[src/rtl/refresh_sched_if.sv]
// Refresh scheduler interface: groups the controller-side handshake and
// status signals of the SDRAM auto-refresh scheduler.
//   master : scheduler side (samples enable/busy/ref_done, drives status)
//   slave  : controller / sequence-generator side
interface refresh_sched_if;
   logic       enable;     // SDRAM init complete; refresh timing active
   logic       busy;       // controller mid-access; no refresh may start
   logic       ref_done;   // one-cycle completion pulse from sequence generator
   logic       ref_start;  // one-cycle start pulse to sequence generator
   logic       ref_req;    // refresh obligations outstanding
   logic       urgent;     // obligation backlog full
   logic       ref_active; // refresh sequence in progress
   logic [3:0] pend_cnt;   // outstanding refresh obligations
   logic       err_ovf;    // sticky: a refresh obligation was lost
   logic       err_tmo;    // sticky: ref_done did not arrive in time

   modport master (
      input  enable, busy, ref_done,
      output ref_start, ref_req, urgent, ref_active, pend_cnt, err_ovf, err_tmo
   );

   modport slave (
      output enable, busy, ref_done,
      input  ref_start, ref_req, urgent, ref_active, pend_cnt, err_ovf, err_tmo
   );
endinterface

[src/rtl/refresh_sched.sv]
// SDRAM auto-refresh scheduler. Generates a refresh obligation every
// REF_INTERVAL enabled cycles, queues up to MAX_PEND of them, and launches
// one auto-refresh sequence at a time when the controller is idle, guarded
// by a TIMEOUT-cycle completion watchdog.
//   clk   : system clock, rising edge
//   n_rst : asynchronous active-low reset
//   bus   : refresh_sched_if.master (enable, busy, ref_done in;
//           ref_start, ref_req, urgent, ref_active, pend_cnt, err_ovf, err_tmo out)
module refresh_sched #(
   parameter int unsigned REF_INTERVAL = 781,
   parameter int unsigned MAX_PEND     = 8,
   parameter int unsigned TIMEOUT      = 16
) (
   input  logic             clk,
   input  logic             n_rst,
   refresh_sched_if.master  bus
);

   localparam int unsigned IW = (REF_INTERVAL > 1) ? $clog2(REF_INTERVAL) : 1;
   localparam int unsigned WW = $clog2(TIMEOUT + 1);
   localparam int unsigned PW = 4;

   localparam logic [IW-1:0] IVL_LAST  = IW'(REF_INTERVAL - 1);
   localparam logic [WW-1:0] WDOG_LAST = WW'(TIMEOUT - 1);
   localparam logic [PW-1:0] PEND_MAX  = PW'(MAX_PEND);

   typedef enum logic [1:0] {
      IDLE      = 2'd0,
      START     = 2'd1,
      WAIT_DONE = 2'd2
   } state_t;

   state_t          state, state_nx;
   logic [IW-1:0]   ivl_cnt;
   logic [WW-1:0]   wdog, wdog_nx;
   logic [PW-1:0]   pend, pend_nx;
   logic            tick;
   logic            done_acc;
   logic            tmo_hit;
   logic            ovf_set;

   logic            ref_start_q;
   logic            ref_req_q;
   logic            urgent_q;
   logic            ref_active_q;
   logic            err_ovf_q;
   logic            err_tmo_q;

   // Obligation tick on the last count of each enabled interval
   assign tick = bus.enable && (ivl_cnt == IVL_LAST);

   // Interval counter: held at 0 while disabled, wraps after REF_INTERVAL counts
   always_ff @(posedge clk or negedge n_rst) begin
      if (!n_rst) begin
         ivl_cnt <= '0;
      end else if (!bus.enable || tick) begin
         ivl_cnt <= '0;
      end else begin
         ivl_cnt <= ivl_cnt + 1'b1;
      end
   end

   // Next state, watchdog and backlog update
   always_comb begin
      state_nx = state;
      wdog_nx  = wdog;
      pend_nx  = pend;
      done_acc = 1'b0;
      tmo_hit  = 1'b0;
      ovf_set  = 1'b0;

      case (state)
         IDLE: begin
            if ((pend != '0) && !bus.busy && bus.enable) begin
               state_nx = START;
            end
         end
         START: begin
            wdog_nx  = '0;
            state_nx = WAIT_DONE;
         end
         WAIT_DONE: begin
            if (bus.ref_done) begin
               done_acc = 1'b1;
               state_nx = IDLE;
            end else if (wdog == WDOG_LAST) begin
               tmo_hit  = 1'b1;
               wdog_nx  = '0;
               state_nx = IDLE;
            end else begin
               wdog_nx = wdog + 1'b1;
            end
         end
         default: begin
            state_nx = IDLE;
         end
      endcase

      // A tick and a completion in the same cycle cancel out
      if (tick && !done_acc) begin
         if (pend == PEND_MAX) begin
            ovf_set = 1'b1;
         end else begin
            pend_nx = pend + 1'b1;
         end
      end else if (done_acc && !tick && (pend != '0)) begin
         pend_nx = pend - 1'b1;
      end
   end

   // State, backlog, sticky errors and registered status outputs
   always_ff @(posedge clk or negedge n_rst) begin
      if (!n_rst) begin
         state        <= IDLE;
         wdog         <= '0;
         pend         <= '0;
         err_ovf_q    <= 1'b0;
         err_tmo_q    <= 1'b0;
         ref_start_q  <= 1'b0;
         ref_req_q    <= 1'b0;
         urgent_q     <= 1'b0;
         ref_active_q <= 1'b0;
      end else begin
         state        <= state_nx;
         wdog         <= wdog_nx;
         pend         <= pend_nx;
         err_ovf_q    <= err_ovf_q | ovf_set;
         err_tmo_q    <= err_tmo_q | tmo_hit;
         // Status flops track the next state so they line up with state/pend
         ref_start_q  <= (state_nx == START);
         ref_active_q <= (state_nx != IDLE);
         ref_req_q    <= (pend_nx != '0);
         urgent_q     <= (pend_nx == PEND_MAX);
      end
   end

   assign bus.ref_start  = ref_start_q;
   assign bus.ref_req    = ref_req_q;
   assign bus.urgent     = urgent_q;
   assign bus.ref_active = ref_active_q;
   assign bus.pend_cnt   = pend;
   assign bus.err_ovf    = err_ovf_q;
   assign bus.err_tmo    = err_tmo_q;

endmodule
[src/flat_wrapper.sv]
// flat-port wrapper written by rule: the top's interface ports become plain ports
module refresh_sched_flat 
#(
   parameter int unsigned REF_INTERVAL = 781,
   parameter int unsigned MAX_PEND     = 8,
   parameter int unsigned TIMEOUT      = 16
)
  (clk, n_rst, bus_enable, bus_busy, bus_ref_done, bus_ref_start, bus_ref_req, bus_urgent, bus_ref_active, bus_pend_cnt, bus_err_ovf, bus_err_tmo);
  refresh_sched_if bus_i ();
  input  logic clk;
  input  logic n_rst;
  input wire logic [$bits(bus_i.enable)-1:0] bus_enable;
  input wire logic [$bits(bus_i.busy)-1:0] bus_busy;
  input wire logic [$bits(bus_i.ref_done)-1:0] bus_ref_done;
  output wire logic [$bits(bus_i.ref_start)-1:0] bus_ref_start;
  output wire logic [$bits(bus_i.ref_req)-1:0] bus_ref_req;
  output wire logic [$bits(bus_i.urgent)-1:0] bus_urgent;
  output wire logic [$bits(bus_i.ref_active)-1:0] bus_ref_active;
  output wire logic [$bits(bus_i.pend_cnt)-1:0] bus_pend_cnt;
  output wire logic [$bits(bus_i.err_ovf)-1:0] bus_err_ovf;
  output wire logic [$bits(bus_i.err_tmo)-1:0] bus_err_tmo;
  assign bus_i.enable = bus_enable;
  assign bus_i.busy = bus_busy;
  assign bus_i.ref_done = bus_ref_done;
  assign bus_ref_start = bus_i.ref_start;
  assign bus_ref_req = bus_i.ref_req;
  assign bus_urgent = bus_i.urgent;
  assign bus_ref_active = bus_i.ref_active;
  assign bus_pend_cnt = bus_i.pend_cnt;
  assign bus_err_ovf = bus_i.err_ovf;
  assign bus_err_tmo = bus_i.err_tmo;
  refresh_sched #(.REF_INTERVAL(REF_INTERVAL), .MAX_PEND(MAX_PEND), .TIMEOUT(TIMEOUT)) u_core (.clk(clk), .n_rst(n_rst), .bus(bus_i));
endmodule
[config.mk]
export PLATFORM = asap7
export DESIGN_NAME = refresh_sched_flat
export DESIGN_NICKNAME = d
export VERILOG_FILES = /design/src/rtl/refresh_sched_if.sv /design/src/rtl/refresh_sched.sv /design/src/flat_wrapper.sv
export SDC_FILE = /design/constraint.sdc
export NUM_CORES = 1
export LEC_CHECK = 0
export BUFFER_PORTS_ARGS = -buffer_cell BUFx2_ASAP7_75t_R
export CAP_MARGIN = 20
export CORE_UTILIZATION = 28
export CORNER = TC
export DETAILED_ROUTE_END_ITERATION = 7
export GPL_ROUTABILITY_DRIVEN = 0
export REMOVE_ABC_BUFFERS = 1
export SLEW_MARGIN = 20
export SYNTH_ARGS = -nofsm -noshare
export SYNTH_HDL_FRONTEND = slang
export SYNTH_SLANG_ARGS = --single-unit
[constraint.sdc]
# times in ps, capacitances in fF
create_clock -name clk -period 510 [get_ports clk]
set_input_delay 0 -clock clk [delete_from_list [all_inputs] [get_ports clk]]
set_output_delay 0 -clock clk [all_outputs]
set_load 2 [all_outputs]
==> results of run 1 <==
==> tightest hold or removal path: stages <==
cell	delay (ps)
BUFx2	13
BUFx2	16
BUFx2	16
OR4x1	15
NOR2x1	13
==> report_power, final <==
| group | leakage, nW | switching (mW) | internal (mW) | total [mW] |
|---|---|---|---|---|
| registers | 3.98 | 0.0161 | 0.0545 | 0.0706 |
| logic | 12.2 | 0.0323 | 0.0310 | 0.0633 |
| clock network | 0.205 | 0.0171 | 0.00619 | 0.0233 |
==> timing repair <==
action	in CTS	in global routing
hold buffers	9	0
setup buffers	0	0
endpoints found under the hold margin	39	0
==> state kept, by name, summed over array words and instances (netlist names) <==
register               flops
u_core.bus.err_tmo         1
u_core.bus.urgent          1
u_core.bus.ref_active      1
u_core.bus.pend_cnt        4
u_core.ivl_cnt            10
u_core.bus.err_ovf         1
u_core.state               1
u_core.bus.ref_req         1
u_core.bus.ref_start       1
u_core.wdog                5
==> layer usage <==
layer | share of wire | routed length, um
M7 | 0 | 0
M6 | 0 | 0
M5 | 0.015 | 5
M2 | 0.43 | 148
M3 | 0.48 | 162
M4 | 0.073 | 25
==> synthesized netlist by cell type <==
cell	count
NAND2x1	10
AND2x2	4
AOI21x1	4
DFFASRHQNx1	26
BUFx3	3
OA21x2	2
BUFx4f	1
NOR2x1	7
AND4x1	4
AO221x1	1
AOI211x1	1
XNOR2x2	4
AOI22x1	1
OR5x2	1
BUFx2	2
OAI21x1	7
NAND3x1	1
OR3x1	11
BUFx6f	3
XNOR2x1	1
AND4x2	1
INVx1	19
INVx4	1
XOR2x2	1
AO21x1	5
AO32x1	3
AND3x1	12
OA211x2	2
TIEHIx1	1
OR4x1	5
AO21x2	1
OR5x1	1
OR2x2	3
==> stage by stage <==
step | cells | instance area, um^2 | setup slack [ps] | hold WS, ps | power (mW)
2_1_floorplan | 165 | 21.5 | 230 | -21.2 | 0.120
3_3_place_gp | 243 | 24.4 | 220 | 23.2 | 0.134
3_5_place_dp | 243 | 24.4 | 216 | 22.6 | 0.135
4_1_cts | 255 | 25.3 | 214 | 2.65 | 0.159
5_1_grt | 255 | 25.3 | 201 | 2.03 | 0.165
6_report | 255 | 25.3 | 210 | 2.27 | 0.157
==> cells by family (layout without fill, tap and decap cells) <==
family / Yosys count / count (layout) / share of synthesized area
AO/OA/AOI/OAI: 27 / 27 / 0.144
other: 1 / 26 / 0.00204
XOR/XNOR: 6 / 6 / 0.0457
AND/OR/NAND/NOR: 60 / 60 / 0.260
buffers and inverters: 29 / 46 / 0.0879
flip-flops: 26 / 26 / 0.461
==> final cells by class <==
type / instances / area [um^2] / share of cell area
clock buffers: 3 / 0.219 / 0.00865
inverters: 20 / 0.919 / 0.0363
multi-input cells: 93 / 9.61 / 0.380
flip-flops and latches: 26 / 9.86 / 0.390
well taps: 64 / 1.87 / 0.0738
tie cells: 26 / 1.14 / 0.0450
repair buffers: 23 / 1.68 / 0.0663
==> final timing paths <==
kind                                      start                     end  slack, ps
min in group asynchronous                 n_rst      u_core.bus.err_tmo          4
max reg2reg                u_core.bus.ref_start  u_core.bus.pend_cnt[1]        210
max                        u_core.bus.ref_start  u_core.bus.pend_cnt[1]        210
max in group asynchronous                 n_rst       u_core.ivl_cnt[1]        473
min                                    bus_busy    u_core.bus.ref_start          2
min reg2reg                  u_core.bus.err_tmo      u_core.bus.err_tmo         54
==> metrics.txt, run 1 <==
outcome=complete, no violations; DRT Pass-1 Iters=4; port bufs=14; Final #Nets=198; register bit total from synthesis=26; Row Count=32; worst skew pair latency=50 ps; top cell type's share of synthesized area=0.461; GR Util All Layers=0.0393; post-synth top area cell=DFFASRHQNx1; YS warnings=1; Max Freq=3330 MHz; Setup CP Type=reg2reg; CP Cell Sequence=INVx4 -> OR3x1 -> NAND3x1 -> XNOR2x1 -> AO221x1; Synth Area per Inst=0.144 um^2; slowest stage delay, CP=between 100 and 150 ps; gr ovfl total=0; die height=10.7 um; M2 usage=0.0929; WL per Instance=1.34 um; Slowest cell on crit path=DFFASRHQNx1; R2R cell count=5; total number of vias=1406; layout cell share with drive strength beyond 1=0.241; M3 Track Usage GR=0.0766; Yosys cell types=33; CP startpoint kind=register; Static Leak=between 15 and 20 nW; setup tns final=0 ps; 1st-iter DRT viols=a little under 60; GR Util M4=0.0172; Clock Path Buffers=2; Post-DP HPWL=~250 um; Arrival @ worst endpoint=339 ps; DRC errors left=0; critical path's top delay family=flip-flops; commonest cells after routing, fill and taps aside=BUFx2, DFFASRHQNx1, TIEHIx1; # fillers=380; I/O pin cnt=15; root buffer cell=BUFx2; Final ANT Viol Nets=0; Layout Utilization=0.337; Ant. Diodes=0; fin crit share=0.588; stages on the worst setup path=5; largest net degree at the start of global routing=27; Clock Skews=4.33 ps; Worst setup EP type=register; cells after synthesis=between 100 and 150; worst endpoint required time=about 550 ps; maximum vdd drop=roughly 0.0015 V; final WL=341 um; Max Slew Vio Count=0; die area=115 um^2; Core Area=75.1 um^2; unrepaired setup endpoints after global routing=false; initial core utilization=0.285; Reg clk slew, reported paths=42 ps; GRT busiest layer=M2; CTS sink count=26; Final Setup Violations=0; Die X=approximately 11 um; Max H-tree Level=1; Slew HR=0.641; vias per cell=5.51; Layout Area Growth over Synthesis=18.2%; WHS Path Cells=5; CTS Buf Count=3; number of global-route vias before repair=1354; Cell Pwr Density=6220 nW/um^2; critical path peak fanout=10; min Tclk post-route=approximately 300 ps; Max Cap Viol=0; area of the mapped netlist=21.4 um^2; worst hold path class=in2reg; Final Hold Viols=0; CTS tree=done; worst slew pin tran=115 ps; post-synthesis sequential area ratio=0.461; WP buf/inv=1; CTS resizes=0; first-pass GRT wire length=595 um; top cells by area, synth=DFFASRHQNx1, AND3x1, OR3x1
(Power assumes the default switching activity.)
==> run 2: changes to the inputs <==
--- a/config.mk
+++ b/config.mk
@@ -5,6 +5,7 @@
 export SDC_FILE = /design/constraint.sdc
 export NUM_CORES = 1
 export LEC_CHECK = 0
+export ABC_AREA = 1
 export BUFFER_PORTS_ARGS = -buffer_cell BUFx2_ASAP7_75t_R
 export CAP_MARGIN = 20
 export CORE_UTILIZATION = 28
==> constraint.sdc (replaced) <==
# times in ps, capacitances in fF
create_clock -name clk -period 310 [get_ports clk]
set_input_delay 0 -clock clk [delete_from_list [all_inputs] [get_ports clk]]
set_output_delay 0 -clock clk [all_outputs]
set_load 2 [all_outputs]
==> metrics.txt, run 2 <==
GR Util All Layers=0.0400; Cell Pwr Density=roughly 11000 nW/um^2; final WL=394 um; worst hold path class=in2async; Setup WS post-layout=13.6 ps; area of the mapped netlist=24.6 um^2; dpl ws=19.0 ps; most frequent cell after synthesis=INVx1; fraction of registers with async set/reset=1.00; critical path peak fanout=4; register bit total from synthesis=26; Yosys cell types=26; worst endpoint required time=347 ps; 1st-iter DRT viols=38; CP startpoint kind=register; largest family of logic cells by synthesized area=simple AND/OR/NAND/NOR gates; initial core utilization=0.287; YS warnings=1; Final ANT Viol Nets=0; die area=130 um^2; total power draw=~0.34 mW; Clock Path Buffers=2; outcome=complete, no violations; Largest Register=u_core.ivl_cnt; die height=11.4 um; Static Leak=20.0 nW; CTS Buf Count=3; list of most frequent post-synthesis cells=INVx1, DFFASRHQNx1, NOR2x1; port bufs=14; Arrival @ worst endpoint=333 ps; adder-cell area share of the yosys netlist=0; worst skew pair latency=53 ps; cells after synthesis=185; Max Cap Viol=0; Die X=11.4 um; WL per Instance=about 1.3 um; Row Count=34; vias per cell=5.15; Layout Area Growth over Synthesis=21.6%; Synth Area per Inst=0.133 um^2; Compound-Gate Fraction of Synth Area=0.120; I/O pin cnt=15; Final Setup Violations=0; Ant. Diodes=0; maximum vdd drop=between 0.002 and 0.003 V; design area=30.0 um^2; layout cell share with drive strength beyond 1=0.260; largest net degree at the start of global routing=27; Layout Utilization=0.349; post-synthesis sequential area ratio=0.400; # fillers=414; Reg clk slew, reported paths=46 ps; first-pass GRT wire length=660 um; root buffer cell=BUFx2; CTS tree=done; Post-DP HPWL=320 um; unrepaired setup endpoints after global routing=false; Worst Hold Margin=between 3 and 4 ps; DRT Pass-1 Iters=2; Final #Nets=about 250; Final Hold Viols=0; Max Freq=3370 MHz; post-synth top area cell=DFFASRHQNx1; top cell type's share of synthesized area=0.400; xor-xnor portion of the synthesized cell area=0.0195; Non-Filler Instances=just over 300; setup tns final=0 ps; Slew HR=0.651; total number of vias=1595; CTS sink count=26; placed cell count=298; most common library cell in the layout ignoring fill and taps=INVx1; fin crit share=0.956; Max H-tree Level=1; min Tclk post-route=296 ps; top_reg_cell synth=DFFASRHQNx1; Max Slew Vio Count=0; commonest cells after routing, fill and taps aside=INVx1, DFFASRHQNx1, TIEHIx1; number of global-route vias before repair=1496; Worst setup EP type=register; Core Area=85.8 um^2; Setup CP Type=reg2reg; worst slew pin tran=~110 ps; DRC errors left=0; post-synthesis simple-gate area fraction=0.378; max reg flops=10; top cells by area, synth=DFFASRHQNx1, NOR2x1, NAND2x1; Post-DP Area=29.1 um^2; Clock Skews=between 6 and 7 ps; gr ovfl total=0
run 2: layout make-up:
| class | count | area [um^2] | share of cell area |
|---|---|---|---|
| Multi-Input combinational cell | 120 | 12.7 | 0.425 |
| Sequential cell | 26 | 9.86 | 0.329 |
| Timing Repair Buffer | 31 | 2.39 | 0.0798 |
| Tap cell | 68 | 1.98 | 0.0662 |
| Inverter | 35 | 1.57 | 0.0526 |
| Tie cell | 26 | 1.14 | 0.0380 |
| Clock buffer | 3 | 0.219 | 0.00730 |
| Clock inverter | 1 | 0.0729 | 0.00243 |
run 2: worst max-delay path: stages (launching register included):
cell         delay (ps)
DFFASRHQNx1          81
NAND2x1              29
NOR2x2               21
NAND2x2              23
NOR2x1               19
NAND2x2              19
NOR2x1               17
AND2x2               25
NOR2x2               14
NOR2x1               16
NAND2x2              14
run 2: logic make-up after synthesis:
family	after synthesis
buffers and inverters	38
other	1
flip-flops	26
XOR/XNOR	3
AND/OR/NAND/NOR	90
AO/OA/AOI/OAI	27
run 2: per-layer routing:
layer	track usage	wire (um)	vias up
M3	0.0759	185	51
M2	0.0931	167	875
M4	0.0179	35	7
M5	0.00861	5	0
M7	0	0	-
M1	-	-	662
M6	0	0	0
run 2: final timing paths:
| path | endpoint | startpoint | slack (ps) | cells past startpoint |
|---|---|---|---|---|
| max in group asynchronous | u_core.ivl_cnt[2] | n_rst | 276 | 4 |
| min in group clk | u_core.bus.err_tmo | bus_ref_done | 6 | 5 |
| worst min register to register | u_core.wdog[4] | u_core.wdog[4] | 58 | 1 |
| worst max register to register | u_core.bus.ref_req | u_core.ivl_cnt[6] | 14 | 10 |
| worst max-delay path | u_core.bus.ref_req | u_core.ivl_cnt[6] | 14 | 10 |
| worst min-delay path | u_core.bus.pend_cnt[2] | n_rst | 4 | 4 |
run 2: timing repair:
action                                 in CTS  in global routing
endpoints found under the hold margin      33                  0
setup endpoints to repair                   0                  0
gates resized for setup                     0                  0
hold buffers                                8                  0
setup buffers                               0                  0
run 2: where the power goes:
group          internal [mW]  switching [mW]
Clock                 0.0115          0.0305
Combinational         0.0756           0.114
Sequential            0.0976          0.0143
